$ cat src/rtl/order_pkg.sv
// Shared types and helpers for the order_total datapath: FSM encoding,
// saturating add and the item-counter width.
package order_pkg;

  localparam int unsigned PRICE_W_DEF   = 4;
  localparam int unsigned NUM_W_DEF     = 4;
  localparam int unsigned TOTAL_W_DEF   = 10;
  localparam int unsigned MAX_ITEMS_DEF = 8;
  localparam int unsigned SAT_W         = 32;

  typedef enum logic [1:0] {
    IDLE = 2'd0,
    MUL  = 2'd1,
    ACC  = 2'd2,
    DONE = 2'd3
  } state_t;

  typedef struct packed {
    logic             ovf;
    logic [SAT_W-1:0] sum;
  } sat_res_t;

  // Width of a counter that must hold 0..max_items inclusive.
  function automatic int unsigned item_cnt_w(input int unsigned max_items);
    return $clog2(max_items + 1);
  endfunction

  // Unsigned add clamped to 2^w-1; ovf flags that clamping happened.
  function automatic sat_res_t sat_add(input logic [SAT_W-1:0] a,
                                       input logic [SAT_W-1:0] b,
                                       input int unsigned      w);
    logic [SAT_W:0] s;
    logic [SAT_W:0] lim;
    sat_res_t       r;
    s     = {1'b0, a} + {1'b0, b};
    lim   = ((SAT_W+1)'(1) << w) - (SAT_W+1)'(1);
    r.ovf = (s > lim);
    r.sum = r.ovf ? lim[SAT_W-1:0] : s[SAT_W-1:0];
    return r;
  endfunction

endpackage

$ cat src/rtl/seq_mult.sv
// Shift-add multiplier: one multiplier bit per cycle, bit 0 folded into the
// start edge so done is visible exactly NUM_W cycles after start.
module seq_mult #(
  parameter int unsigned PRICE_W = 4,
  parameter int unsigned NUM_W   = 4
) (
  input  logic                       clk,
  input  logic                       rst,
  input  logic                       clr,
  input  logic                       start,
  input  logic [PRICE_W-1:0]         price,
  input  logic [NUM_W-1:0]           num,
  output logic                       busy,
  output logic                       done,
  output logic [PRICE_W+NUM_W-1:0]   product
);

  localparam int unsigned PROD_W = PRICE_W + NUM_W;
  localparam int unsigned CNT_W  = $clog2(NUM_W + 1);

  logic [PROD_W-1:0] r_mcand;
  logic [NUM_W-1:0]  r_mplier;
  logic [CNT_W-1:0]  r_cnt;
  logic [PROD_W-1:0] w_addend;
  logic [PROD_W-1:0] w_first;

  always_comb begin
    w_addend = r_mplier[0] ? r_mcand : '0;
    w_first  = num[0] ? PROD_W'(price) : '0;
  end

  always_ff @(posedge clk) begin
    if (!rst || clr) begin
      r_mcand  <= '0;
      r_mplier <= '0;
      r_cnt    <= '0;
      busy     <= 1'b0;
      done     <= 1'b0;
      product  <= '0;
    end else begin
      done <= 1'b0;
      if (start) begin
        product  <= w_first;
        r_mcand  <= PROD_W'(price) << 1;
        r_mplier <= num >> 1;
        r_cnt    <= CNT_W'(NUM_W - 1);
        busy     <= (NUM_W > 1);
        done     <= (NUM_W == 1);
      end else if (busy) begin
        product  <= product + w_addend;
        r_mcand  <= r_mcand << 1;
        r_mplier <= r_mplier >> 1;
        r_cnt    <= r_cnt - CNT_W'(1);
        if (r_cnt == CNT_W'(1)) begin
          busy <= 1'b0;
          done <= 1'b1;
        end
      end
    end
  end

endmodule

$ cat src/rtl/order_total.sv
// Item-stream order accumulator: multiplies each (price, num) item, adds the
// line price into a saturating total and hands the total off on completion.
module order_total
  import order_pkg::*;
#(
  parameter int unsigned PRICE_W   = PRICE_W_DEF,
  parameter int unsigned NUM_W     = NUM_W_DEF,
  parameter int unsigned TOTAL_W   = TOTAL_W_DEF,
  parameter int unsigned MAX_ITEMS = MAX_ITEMS_DEF
) (
  input  logic                                clk,
  input  logic                                rst,
  input  logic                                clear,
  input  logic                                in_valid,
  output logic                                in_ready,
  input  logic [PRICE_W-1:0]                  price,
  input  logic [NUM_W-1:0]                    num,
  input  logic                                last,
  output logic [PRICE_W-1:0]                  price_temp,
  output logic [NUM_W-1:0]                    num_temp,
  output logic [PRICE_W+NUM_W-1:0]            cur_unit_price,
  output logic [TOTAL_W-1:0]                  total,
  output logic [item_cnt_w(MAX_ITEMS)-1:0]    item_count,
  output logic                                overflow,
  output logic                                total_valid,
  input  logic                                out_ready
);

  localparam int unsigned PROD_W = PRICE_W + NUM_W;
  localparam int unsigned CNT_W  = item_cnt_w(MAX_ITEMS);

  state_t            r_state;
  state_t            w_state_nxt;
  logic              r_last;
  logic              w_accept;
  logic              w_acc;
  logic              w_consume;
  logic              w_mul_busy;
  logic              w_mul_done;
  logic [PROD_W-1:0] w_product;
  sat_res_t          w_sat;
  logic              w_sat_ovf;

  seq_mult #(
    .PRICE_W (PRICE_W),
    .NUM_W   (NUM_W)
  ) u_mult (
    .clk     (clk),
    .rst     (rst),
    .clr     (clear),
    .start   (w_accept),
    .price   (price),
    .num     (num),
    .busy    (w_mul_busy),
    .done    (w_mul_done),
    .product (w_product)
  );

  // State register; clear behaves as a synchronous reset.
  always_ff @(posedge clk) begin
    if (!rst || clear) begin
      r_state <= IDLE;
    end else begin
      r_state <= w_state_nxt;
    end
  end

  // Next-state and per-state control strobes.
  always_comb begin
    w_state_nxt = r_state;
    w_accept    = 1'b0;
    w_acc       = 1'b0;
    w_consume   = 1'b0;
    case (r_state)
      IDLE: begin
        if (in_valid && in_ready) begin
          w_accept    = 1'b1;
          w_state_nxt = MUL;
        end
      end
      MUL: begin
        if (w_mul_done && !w_mul_busy) begin
          w_state_nxt = ACC;
        end
      end
      ACC: begin
        w_acc = 1'b1;
        if (r_last || (item_count == CNT_W'(MAX_ITEMS - 1))) begin
          w_state_nxt = DONE;
        end else begin
          w_state_nxt = IDLE;
        end
      end
      DONE: begin
        if (out_ready) begin
          w_consume   = 1'b1;
          w_state_nxt = IDLE;
        end
      end
      default: w_state_nxt = IDLE;
    endcase
  end

  // Upper sum bits are zero by construction; folding them in keeps every bit observed.
  always_comb begin
    w_sat     = sat_add(SAT_W'(total), SAT_W'(w_product), TOTAL_W);
    w_sat_ovf = w_sat.ovf | (|w_sat.sum[SAT_W-1:TOTAL_W]);
  end

  always_ff @(posedge clk) begin
    if (!rst || clear) begin
      in_ready       <= 1'b1;
      total_valid    <= 1'b0;
      price_temp     <= '0;
      num_temp       <= '0;
      r_last         <= 1'b0;
      cur_unit_price <= '0;
      total          <= '0;
      item_count     <= '0;
      overflow       <= 1'b0;
    end else begin
      in_ready    <= (w_state_nxt == IDLE);
      total_valid <= (w_state_nxt == DONE);
      if (w_accept) begin
        price_temp <= price;
        num_temp   <= num;
        r_last     <= last;
      end
      if (w_acc) begin
        cur_unit_price <= w_product;
        total          <= TOTAL_W'(w_sat.sum);
        overflow       <= overflow | w_sat_ovf;
        item_count     <= item_count + CNT_W'(1);
      end
      // Handing off the total starts a fresh order; item latches are kept.
      if (w_consume) begin
        total      <= '0;
        item_count <= '0;
        overflow   <= 1'b0;
      end
    end
  end

endmodule

$ cat config.mk
export PLATFORM = asap7
export DESIGN_NAME = order_total
export DESIGN_NICKNAME = d
export VERILOG_FILES = /design/src/rtl/order_pkg.sv /design/src/rtl/seq_mult.sv /design/src/rtl/order_total.sv
export SDC_FILE = /design/constraint.sdc
export NUM_CORES = 1
export LEC_CHECK = 0
export BUFFER_PORTS_ARGS = -buffer_cell BUFx2_ASAP7_75t_R
export CAP_MARGIN = 10
export CORE_AREA = 1.2 1.2 11.3 11.5
export CORNER = BC
export CTS_BUF_LIST = BUFx2_ASAP7_75t_R BUFx4_ASAP7_75t_R BUFx8_ASAP7_75t_R
export DETAILED_ROUTE_END_ITERATION = 7
export DIE_AREA = 0 0 12.5 12.7
export PLACE_DENSITY_LB_ADDON = 0.2
export RECOVER_POWER = 50
export SLEW_MARGIN = 20
export SYNTH_ARGS = -nofsm -noshare
export SYNTH_HDL_FRONTEND = slang
export SYNTH_SLANG_ARGS = --single-unit
$ cat constraint.sdc
# times in ps, capacitances in fF
create_clock -name clk -period 860 [get_ports clk]
set_clock_uncertainty 20 [all_clocks]
set_input_delay 43 -clock clk [delete_from_list [all_inputs] [get_ports clk]]
set_output_delay 43 -clock clk [all_outputs]
set_load 5 [all_outputs]
Word level (Yosys, flattened, before mapping)
Index checks and enable logic that the tools add are counted.
{ "totals": {"reg_bits": 59, "input_bits": 14, "out_inout_bits": 33, "elab_cells": 70} }
{ "classes": {"addsub": 4, "order_cmp": 1, "n_eq_ne": 6, "muxes": 25, "bitwise": 3, "n_reduce_logical": 13} }
{ "ops": {"columns": ["cell", "n"], "rows": [
  ["$mux 8", 3],
  ["$reduce_or 22->1", 1],
  ["$mux 2", 6],
  ["$add 10x8->11", 1],
  ["$gt 11x10->1 const B", 1],
  ["$mux 11", 1],
  ["$mux 5", 2],
  ["$mux 1", 9],
  ["$add 8x8->8", 1],
  ["$pmux 2 s4", 1],
  ["$eq 2x2->1 const B", 3],
  ["$mux 3", 2],
  ["$add 4x1->4 const B", 1],
  ["$eq 4x3->1 const B", 1],
  ["$logic_not 2->1", 2],
  ["$mux 4", 1],
  ["$reduce_or 2->1", 2],
  ["$eq 3x1->1 const B", 1],
  ["$reduce_or 3->1", 1],
  ["$sub 3x1->3 const B", 1],
  ["$eq 2x1->1 const B", 1],
  ["$logic_and 1x1->1", 2],
  ["$logic_not 1->1", 2],
  ["$logic_or 1x1->1", 2],
  ["3 further kinds", 4]
]} }

Longest topological paths before layout
Gate-level depths: netlist of the first run.
{ "depth": {"ltp_word": 6, "depth_mapped": 11, "ltp_nobuf": 10} }

Modules after synthesis
A second synthesis of the first run with hierarchy kept.
{ "hier_totals": {"hier_cells": 419, "hier_area_um2": 52.109} }
{ "modules_own_cells": {"columns": ["mod", "n_inst", "cells_per_inst", "area_per_inst_um2", "seq_area_each_um2"], "rows": [
  ["order_total", 1, 238, 30.268, 10.498],
  ["seq_mult", 1, 181, 21.841, 6.707]
]} }

Least setup slack after synthesis of the first run
Ideal clock, no wire load.
{ "synth_path": {"kind": "register -> register", "startpoint": "register u_mult.r_mplier[0]", "endpoint": "register u_mult.product[7]", "setup_ps": 15.4, "arrival_time_ps": 254.0, "t_required_ps": 824.6, "setup_slack_ps": 570.6, "stages_incl_launch_ff": 12, "path_buffers": 1, "period_less_slack_ps": 289.4, "path_cell_list": "DFFHQNx1 BUFx2 OR3x1 INVx1 FAx1 OR2x2 MAJx2 OAI22x1 OA211x2 OR4x1 AND4x1 NAND2x1"} }
{ "synth_via": {"elab_chain_cells": 4} }
{ "synth_rtl": {"columns": ["element", "line_no", "text"], "rows": [
  ["start, declared", "seq_mult.sv:22", "logic [NUM_W-1:0] r_mplier;"],
  ["start signal, assigned", "seq_mult.sv:45", "r_mplier <= num >> 1;"],
  ["start signal, assigned", "seq_mult.sv:52", "r_mplier <= r_mplier >> 1;"],
  ["$mux 8", "seq_mult.sv:28", "w_addend = r_mplier[0] ? r_mcand : '0;"],
  ["$add 8x8->8", "seq_mult.sv:50", "product <= product + w_addend;"],
  ["$mux 8", "seq_mult.sv:49", "end else if (busy) begin"],
  ["$mux 8", "seq_mult.sv:42", "if (start) begin"],
  ["end signal, assigned", "seq_mult.sv:43", "product <= w_first;"],
  ["end signal, assigned", "seq_mult.sv:50", null],
  ["end, declared", "seq_mult.sv:15", "output logic [PRICE_W+NUM_W-1:0] product"]
]} }
Every way passes these cells. The select of a mux whose other input is x is not followed.
A chain may end at the register's enable or synchronous reset.

Worst setup path in the final report of the first run
Ends and elaborated chain as after synthesis.

==> results of run 1 <==
-- how the worst min path moves through the flow --
stage	cells past startpoint	endpoint	slack (ps)
finish	3	u_mult.r_mcand[4]$_SDFFE_PP0P_	4
global route	3	u_mult.product[2]$_SDFFE_PP0P_	1
CTS	3	u_mult.r_mcand[3]$_SDFFE_PP0P_	2
detailed placement	1	overflow$_SDFFE_PP0P_	17
global placement	1	overflow$_SDFFE_PP0P_	16
floorplan	1	overflow$_SDFFE_PP0P_	15
-- per-layer routing --
layer / wire, um / share of wire / up-vias
M1: - / - / 1413
M2: 359 / 0.39 / 1932
M3: 450 / 0.49 / 150
M4: 73 / 0.079 / 41
M5: 36 / 0.039 / 0
M6: 0 / 0 / 0
M7: 0 / 0 / -
-- critical path, delay by kind of cell (launching register included) --
kind	cells	cell delay (ps)
AND/OR/NAND/NOR	5	97
adder cells (fa/ha/maj)	2	52
AO/OA/AOI/OAI	2	46
flip-flops	1	78
-- sequential cells by signal, summed over array words and instances (netlist names) --
name             flops
cur_unit_price       8
in_ready             1
item_count           4
num_temp             4
overflow             1
price_temp           4
r_last               1
r_state              2
total               10
total_valid          1
u_mult.busy          1
u_mult.done          1
u_mult.product       8
u_mult.r_cnt         3
u_mult.r_mcand       7
u_mult.r_mplier      3
-- final cells by class --
cell class,count,area share
clock buffers,11,0.0184
clock inverters,5,0.00800
inverters,56,0.0451
multi-input cells,256,0.504
flip-flops and latches,59,0.315
well taps,74,0.0395
repair buffers,53,0.0707
-- placed cells by master (no fill, tap or decap), types with 8 or more instances in the layout --
| master | n |
|---|---|
| AO21x1_ASAP7_75t_R | 23 |
| OR2x2_ASAP7_75t_R | 20 |
| AND2x2_ASAP7_75t_R | 23 |
| OR3x1_ASAP7_75t_R | 16 |
| INVx1_ASAP7_75t_R | 55 |
| OA211x2_ASAP7_75t_R | 35 |
| BUFx2_ASAP7_75t_R | 62 |
| OR4x1_ASAP7_75t_R | 8 |
| AND3x1_ASAP7_75t_R | 14 |
| DFFHQNx1_ASAP7_75t_R | 59 |
| MAJx2_ASAP7_75t_R | 9 |
| XNOR2x2_ASAP7_75t_R | 11 |
| OA21x2_ASAP7_75t_R | 16 |
| NAND2x1_ASAP7_75t_R | 22 |
-- what timing repair did --
| action | in CTS | in global routing |
|---|---|---|
| setup endpoints to repair | 0 | 0 |
| hold buffers | 6 | 1 |
| endpoints found under the hold margin | 6 | 1 |
-- cell families (layout without fill, tap and decap cells) --
family	count (synthesis)	count (layout)	synth area share
AO/OA/AOI/OAI	98	98	0.223
XOR/XNOR	18	18	0.0588
adder cells (fa/ha/maj)	11	11	0.0322
buffers and inverters	79	125	0.0916
flip-flops	59	59	0.349
AND/OR/NAND/NOR	129	129	0.245
-- metrics by stage --
stage / cell area [um^2] / util / hold WS, ps / cells / power (mW)
finish: 54.7 / 0.545 / 4.26 / 514 / 0.202
global route: 54.7 / 0.545 / 1.08 / 514 / 0.208
CTS: 54.7 / 0.545 / 1.60 / 513 / 0.203
detailed placement: 52.8 / 0.526 / 16.7 / 491 / 0.134
global placement: 52.8 / 0.526 / 16.2 / 491 / 0.134
floorplan: 49.3 / - / 15.3 / 394 / 0.131
-- power breakdown --
| part | internal [mW] | total, mW | switching, mW | leakage [nW] |
|---|---|---|---|---|
| logic | 0.0109 | 0.0221 | 0.0112 | 27.1 |
| registers | 0.106 | 0.109 | 0.00321 | 9.67 |
| clock network | 0.0282 | 0.0712 | 0.0430 | 1.02 |
==> impl_metrics.toml, run 1 <==
[run_status]
status = "finished, final reports clean"

[sta]
unrepaired_setup_endpoints_after_global_routing = "false"
timing.final.setup_violations = 0
worst_pin_slew_ps = 135
final_min_period_over_clock_period = 0.351
finalHoldViolations = 0
timing.slew.headroom = 0.579
achievable-frequency_mhz = 3310
layout_min_cycle_time_ps = 302
timing.final.ws_setup_ps = 558
fin_tns_setup_ps = 0
slew_viol_final = 0

[floorplan]
die-area_um2 = 159
pin_count = 47
fp-row-count = 37
core_um2 = 100
initial_utilization = 0.492
fp.dieW_um = 12.5
die-height_um = 12.7

[layout]
nNetsFinal = 451
multi_input_area_um2 = 27.5
fillers = 534
register_area_um2 = 17.2
drive_above_1_share = 0.452
areaGrowthSynthToFinish_pct = 10.8
antenna_cells = 0

[detailed_routing]
drtIter0Drc = 72
ant_nets = 0
detailroute.via_count = 3536
detail_route.drc_violations = 0
detailed_route_wire_length_um = 920
routed_wire_length_per_instance_um = 1.79
drt_pass1_iterations = 3
routed_via_density = 6.88

[critical_path]
crit_chain = "NOR2x1, FAx1, OR2x2, MAJx2, OAI22x1, OA211x2, OR4x1, AND4x1, NAND2x1"
setup.worst_path.start = "u_mult.r_mplier[0]$_SDFFE_PP0P_"
critPathKind = "flop to flop"
timing.critical_path.from_type = "flop"
worst_r2r_endpoint = "u_mult.product[7]$_SDFFE_PP0P_"
ff2ff_path_depth = 9
critPathRequiredTime_ps = 879
worst_reg2reg_path_startpoint = "u_mult.r_mplier[0]$_SDFFE_PP0P_"
cp-end-kind = "flop"
cp_max_fo = 16
slowest_cell_on_the_critical_path = "DFFHQNx1_ASAP7_75t_R"
critical_path_arrival_ps = 321
cpPeakStageDelay_ps = 78
reg2reg_setup_slack_ps = 558
cp-endpoint = "u_mult.product[7]$_SDFFE_PP0P_"

[pwr]
worst_ir_drop_vdd_mv = 1.01
cellLeakagePower_nw = 37.8
power-per-cell-area_mw_per_mm2 = 3700

[synthesis]
netlist.area_leader.share = 0.349
synth.avg_cell_area_um2 = 0.125
netlist_top_cells_count = "DFFHQNx1_ASAP7_75t_R, INVx1_ASAP7_75t_R, OA211x2_ASAP7_75t_R"
ys.warnings.count = 1
postSynth.topFlopCell = "DFFHQNx1_ASAP7_75t_R"
synthMostInstantiatedCell = "DFFHQNx1_ASAP7_75t_R"
netlist_instances = 394
post_synthesis_sequential_element_count = 59
yosys.cell_types.count = 40
netlist_top_cells_area = "DFFHQNx1_ASAP7_75t_R, OA211x2_ASAP7_75t_R, INVx1_ASAP7_75t_R"
synth_async_sr_flop_share = 0
synth-seq-area-share = 0.349
netlist.top_cell.by_area = "DFFHQNx1_ASAP7_75t_R"
synth.cell_area_um2 = 49.3
synthesis.nets = 410

[cts]
clock_tree.htree_level_count = 3
clk_pin_slew_ps = 25
clkSinkCount = 59
cts_made_buffers = 9
cts_max_path_buffers = 2
clock_latency_ps = 47
post-cts-setup-buffer-count = 0
ctsResizeCount = 0
cts_tree = "done"
clock_tree.root_cell = "BUFx2_ASAP7_75t_R"

[global_route]
first_global_vias = 3359
grt_use_m3 = 0.145
grt_overflow = 0
globalRouteTotalUtil = 0.0734
grtUsagem4 = 0.0276
gr-max-usage-layer = "M2"
grt_pass1_wl_um = 1510
grt_max_degree = 39
groute.layer.m2.usage = 0.156

[placement]
port_buffers = 46
final_gp_congestion = 0.534
dp_hpwl_um = 664
setup_slack_at_placement_ps = 558

[worst_hold_path]
holdCritPathClass = "primary input to flop"
hold_path_startpoint = "price[3]"

[job]
max-cap-violations = 0
No activity file was read; power rests on OpenSTA's default activity.
==> run 2: changes to the inputs <==
==> constraint.sdc (replaced) <==
# times in ps, capacitances in fF
create_clock -name clk -period 260 [get_ports clk]
set_clock_uncertainty 20 [all_clocks]
set_input_delay 13 -clock clk [delete_from_list [all_inputs] [get_ports clk]]
set_output_delay 13 -clock clk [all_outputs]
set_load 5 [all_outputs]
==> run 2 against run 1 <==
Net effect: flip-flop and latch count did not move; register-to-register slack got worse by 550 ps; combinational power grew to 4.3 times the previous value; core utilization up 4.0 points; power grew to 3.3 times the previous value; global-route usage grew 0.48 points; critical path type unchanged; critical endpoint unchanged.
==> impl_metrics.toml, run 2 (synthesized netlist as in run 1, its figures left out) <==
[cts]
clock_latency_ps = 46
clock_tree.root_cell = "BUFx2_ASAP7_75t_R"
clk_pin_slew_ps = 24
ctsResizeCount = 0
clkSinkCount = 59
cts_max_path_buffers = 2
cts_made_buffers = 9
clock_tree.htree_level_count = 3
cts_tree = "done"

[critical_path]
critPathKind = "flop to flop"
critPathRequiredTime_ps = 277
timing.critical_path.from_type = "flop"
worst_reg2reg_path_startpoint = "u_mult.r_mplier[0]$_SDFFE_PP0P_"
ff2ff_path_depth = 10
critical_path_arrival_ps = 274
cp-end-kind = "flop"
worst_r2r_endpoint = "u_mult.product[7]$_SDFFE_PP0P_"
reg2reg_setup_slack_ps = 4
setup.worst_path.start = "u_mult.r_mplier[0]$_SDFFE_PP0P_"
cp-endpoint = "u_mult.product[7]$_SDFFE_PP0P_"
cp_max_fo = 4

[sta]
finalHoldViolations = 0
timing.final.ws_setup_ps = 3.98
worst_pin_slew_ps = 65.8
timing.final.setup_violations = 0
slew_viol_final = 0
layout_min_cycle_time_ps = 256
timing.slew.headroom = 0.794
achievable-frequency_mhz = 3910
unrepaired_setup_endpoints_after_global_routing = "true"
final_min_period_over_clock_period = 0.985

[floorplan]
pin_count = 47
die-area_um2 = 159
die-height_um = 12.7
fp-row-count = 37
core_um2 = 100
initial_utilization = 0.492
fp.dieW_um = 12.5

[layout]
areaGrowthSynthToFinish_pct = 19.0
antenna_cells = 0
drive_above_1_share = 0.513
nNetsFinal = 504
most_common_cell_after_layout_fill_and_taps_aside = "BUFx2_ASAP7_75t_R"
largestRegisters = "total (10), cur_unit_price (8), u_mult.product (8)"
fillers = 560
layout.cells.most_common_list = "BUFx2_ASAP7_75t_R, DFFHQNx1_ASAP7_75t_R, INVx1_ASAP7_75t_R, OA211x2_ASAP7_75t_R"
number_of_flip_flops_in_the_largest_register = 10
regMostFlops = "total"
post-route-util = 0.585
layoutNonFillerInstCount = 567

[detailed_routing]
ant_nets = 0
drt_pass1_iterations = 4
routed_wire_length_per_instance_um = 1.75
detailroute.wirelength.m3_um = 512
m4RoutedLength_um = 75
wirelength_m2_um = 370
routed_via_density = 6.56
drtIter0Drc = 89
detailed_route_wire_length_um = 992
detailroute.via_count = 3719
detail_route.drc_violations = 0

[pwr]
worst_ir_drop_vdd_mv = 3.29
power-per-cell-area_mw_per_mm2 = 11300
p_total_mw = 0.666
cellLeakagePower_nw = 41.9

[global_route]
grt_max_degree = 31
globalRouteTotalUtil = 0.0782
grt_pass1_wl_um = 1610
first_global_vias = 3556
grt_overflow = 0

[job]
max-cap-violations = 0

[placement]
dp_hpwl_um = 719
final_gp_congestion = 0.526
setup_slack_at_placement_ps = 0.567
dp.cells = 514
port_buffers = 46

[run_status]
status = "finished, final reports clean"

[worst_hold_path]
holdCritPathClass = "primary input to flop"
[run 2: final cells by class]
class | count | area [um^2] | area share
multi-input combinational | 256 | 27.5 | 0.469
sequential | 59 | 17.2 | 0.293
timing repair buffer | 106 | 8.05 | 0.137
inverter | 56 | 2.46 | 0.0420
tap | 74 | 2.16 | 0.0368
clock buffer | 12 | 0.977 | 0.0166
clock inverter | 4 | 0.306 | 0.00521
[run 2: repair_timing]
item | in CTS | in global routing
hold endpoints to repair | 38 | 0
setup endpoints to repair | 0 | 2
setup buffers | 0 | 1
hold buffers | 36 | 0
[run 2: worst min path at each step]
stage | from | endpoint | slack (ps) | depth (start not counted)
6_report | in_valid | u_mult.product[3]$_SDFFE_PP0P_ | 4 | 4
5_1_grt | in_valid | u_mult.product[3]$_SDFFE_PP0P_ | 0.8 | 4
4_1_cts | in_valid | u_mult.product[3]$_SDFFE_PP0P_ | 3 | 4
3_5_place_dp | last | r_last$_SDFFE_PP0P_ | 16 | 2
3_3_place_gp | last | r_last$_SDFFE_PP0P_ | 15 | 2
2_1_floorplan | price[0] | u_mult.r_mcand[1]$_SDFFE_PP0P_ | -2 | 2
[run 2: per-layer routing]
metal | up-vias | GRT usage | share of wire
M4 | 40 | 0.0268 | 0.076
M7 | - | 0 | 0
M1 | 1521 | - | -
M5 | 0 | 0.0261 | 0.034
M3 | 169 | 0.162 | 0.52
M6 | 0 | 0 | 0
M2 | 1989 | 0.165 | 0.37
[run 2: through the flow]
step                setup TNS [ps]  hold slack, ps  cell area (um^2)
CTS                              0            3.08              58.7
finish                           0            3.74              58.7
global placement                 0            15.4              54.8
detailed placement               0            15.8              54.8
floorplan                    -20.3           -1.83              49.4
global route                 -3.44           0.848              58.7
[run 2: worst max-delay path, cell delays in order (launching register included)]
cell and delay (ps):
DFFHQNx2_ASAP7_75t_R 49, OR3x1_ASAP7_75t_R 14, INVx1_ASAP7_75t_R 8, FAx1_ASAP7_75t_R 26, OA21x2_ASAP7_75t_R 21, OA22x2_ASAP7_75t_R 17
OAI22x1_ASAP7_75t_R 9, OA211x2_ASAP7_75t_R 34, OR4x1_ASAP7_75t_R 26, AND4x1_ASAP7_75t_R 14, NAND2x1_ASAP7_75t_R 7
[run 2: where the power goes]
| part | switching, mW | total, mW | internal, mW |
|---|---|---|---|
| registers | 0.00495 | 0.354 | 0.349 |
| clock network | 0.135 | 0.216 | 0.0812 |
| logic | 0.0476 | 0.0959 | 0.0483 |
==> run 3: changes to the inputs <==
--- a/config.mk
+++ b/config.mk
@@ -5,6 +5,7 @@
 export SDC_FILE = /design/constraint.sdc
 export NUM_CORES = 1
 export LEC_CHECK = 0
+export ABC_CLOCK_PERIOD_IN_PS = 260
 export BUFFER_PORTS_ARGS = -buffer_cell BUFx2_ASAP7_75t_R
 export CAP_MARGIN = 10
 export CORE_AREA = 1.2 1.2 11.3 11.5
@@ -14,6 +15,7 @@
 export DIE_AREA = 0 0 12.5 12.7
 export PLACE_DENSITY_LB_ADDON = 0.2
 export RECOVER_POWER = 50
+export SETUP_SLACK_MARGIN = 10.0
 export SLEW_MARGIN = 20
 export SYNTH_ARGS = -nofsm -noshare
 export SYNTH_HDL_FRONTEND = slang
==> run 3 against run 2 <==
Net effect: critical path depth grew 1; setup slack improved by 0.41 ps; critical endpoint unchanged; cell area grew 1.8%; hold slack worse by 1.2 ps.
==> impl_metrics.toml, run 3 (synthesized netlist as in run 1, its figures left out) <==
[run_status]
status = "finished, final reports clean"

[cts]
cts_max_path_buffers = 2
clk_pin_slew_ps = 29
clock_latency_ps = 49
cts_made_buffers = 9
clkSinkCount = 59
cts_tree = "done"
clock_tree.root_cell = "BUFx2_ASAP7_75t_R"
ctsResizeCount = 0
clock_tree.htree_level_count = 3

[layout]
post-route-util = 0.596
largestRegisters = "total (10), cur_unit_price (8), u_mult.product (8)"
drive_above_1_share = 0.518
regMostFlops = "total"
most_common_cell_after_layout_fill_and_taps_aside = "BUFx2_ASAP7_75t_R"
layoutNonFillerInstCount = 570
areaGrowthSynthToFinish_pct = 21.2
nNetsFinal = 507
number_of_flip_flops_in_the_largest_register = 10
antenna_cells = 0
layout.cells.most_common_list = "BUFx2_ASAP7_75t_R, DFFHQNx1_ASAP7_75t_R, INVx1_ASAP7_75t_R, OA211x2_ASAP7_75t_R"

[global_route]
gr-max-usage-layer = "M2"
grtUsagem4 = 0.0250
grt_use_m3 = 0.163
grt_pass1_wl_um = 1600
grt_max_degree = 32
grt_overflow = 0
globalRouteTotalUtil = 0.0778
groute.layer.m2.usage = 0.165
first_global_vias = 3575

[sta]
achievable-frequency_mhz = 3910
timing.final.ws_setup_ps = 4.39
timing.final.setup_violations = 0
finalHoldViolations = 0
slew_viol_final = 0
unrepaired_setup_endpoints_after_global_routing = "true"
final_min_period_over_clock_period = 0.983
worst_pin_slew_ps = 67.8
timing.slew.headroom = 0.788
layout_min_cycle_time_ps = 256
worst_hold_slack_ps = 2.51

[detailed_routing]
detailroute.via_count = 3729
drtIter0Drc = 47
ant_nets = 0
drt_pass1_iterations = 4
detail_route.drc_violations = 0
routed_wire_length_per_instance_um = 1.74
detailed_route_wire_length_um = 991
routed_via_density = 6.54

[job]
max-cap-violations = 0

[critical_path]
critical_path_arrival_ps = 275
cpPeakStageDelay_ps = 51
crit_chain = "OR3x1, INVx1, FAx1, OR2x2, MAJx2, OAI22x1, OA211x2, BUFx3, OAI21x1, AND4x1, NAND2x1"
cp-end-kind = "flop"
timing.critical_path.from_type = "flop"
slowest_cell_on_the_critical_path = "DFFHQNx2_ASAP7_75t_R"
cp_max_fo = 4
critPathRequiredTime_ps = 280
critPathKind = "flop to flop"

[pwr]
p_total_mw = 0.684
cellLeakagePower_nw = 42.6
worst_ir_drop_vdd_mv = 3.77
power-per-cell-area_mw_per_mm2 = 11400

[worst_hold_path]
holdCritPathClass = "primary input to flop"

[floorplan]
die-area_um2 = 159
core_um2 = 100
die-height_um = 12.7
initial_utilization = 0.492
fp-row-count = 37
pin_count = 47
fp.dieW_um = 12.5

[placement]
port_buffers = 46
dp_hpwl_um = 707
final_gp_congestion = 0.509
setup_slack_at_placement_ps = -0.161
dp.cells = 514
-- run 3: cell count changes in the layout (fill, tap and decap cells not counted), sizes merged --
cell     previous run  this run
CKINVDC             0         3
-- run 3: worst max-delay path: cells and delay by family, from the launching register on --
family | cells | cell delay [ps]
AO/OA/AOI/OAI | 3 | 45
buffers and inverters | 2 | 24
flip-flops | 1 | 51
AND/OR/NAND/NOR | 4 | 67
adder cells (fa/ha/maj) | 2 | 41
-- run 3: layer usage --
metal / wire length [um] / vias to the layer above
M2: 379 / 1986
M6: 0 / 0
M7: 0 / -
M1: - / 1526
M4: 75 / 38
M5: 30 / 0
M3: 505 / 179
-- run 3: area by class of cell --
| class | instances | area [um^2] |
|---|---|---|
| tap | 74 | 2.16 |
| sequential | 59 | 17.2 |
| clock inverter | 7 | 1.33 |
| fill | 545 | 40.6 |
| timing repair buffer | 109 | 8.40 |
| clock buffer | 9 | 0.656 |
| inverter | 56 | 2.46 |
| multi-input combinational | 256 | 27.5 |
-- run 3: report_power, final --
| group | total [mW] | leakage, nW | switching [mW] | internal (mW) |
|---|---|---|---|---|
| clock | 0.233 | 0.950 | 0.164 | 0.0692 |
| combinational | 0.0967 | 31.9 | 0.0480 | 0.0487 |
| sequential | 0.354 | 9.76 | 0.00474 | 0.349 |
| total | 0.684 | 42.6 | 0.217 | 0.467 |
-- run 3: stage by stage --
step                TNS (ps)  area [um^2]
floorplan              -20.1         49.4
global placement           0         55.0
detailed placement    -0.161         55.0
CTS                        0         59.8
global route           -4.72         59.8
finish                     0         59.8
-- run 3: final timing paths --
path	slack (ps)	to	startpoint	cells past startpoint
setup / recovery	4	u_mult.product[7]$_SDFFE_PP0P_	u_mult.r_mplier[0]$_SDFFE_PP0P_	11
hold / removal	3	cur_unit_price[4]$_SDFFE_PP0P_	rst	4
setup reg to reg	4	u_mult.product[7]$_SDFFE_PP0P_	u_mult.r_mplier[0]$_SDFFE_PP0P_	11
hold reg to reg	18	overflow$_SDFFE_PP0P_	overflow$_SDFFE_PP0P_	1
-- run 3: timing repair --
| item | CTS | global route |
|---|---|---|
| setup endpoints to repair | 4 | 8 |
| endpoints found under the hold margin | 41 | 0 |
| hold buffers | 36 | 0 |
| pin swaps | 14 | 4 |
| setup buffers | 3 | 1 |
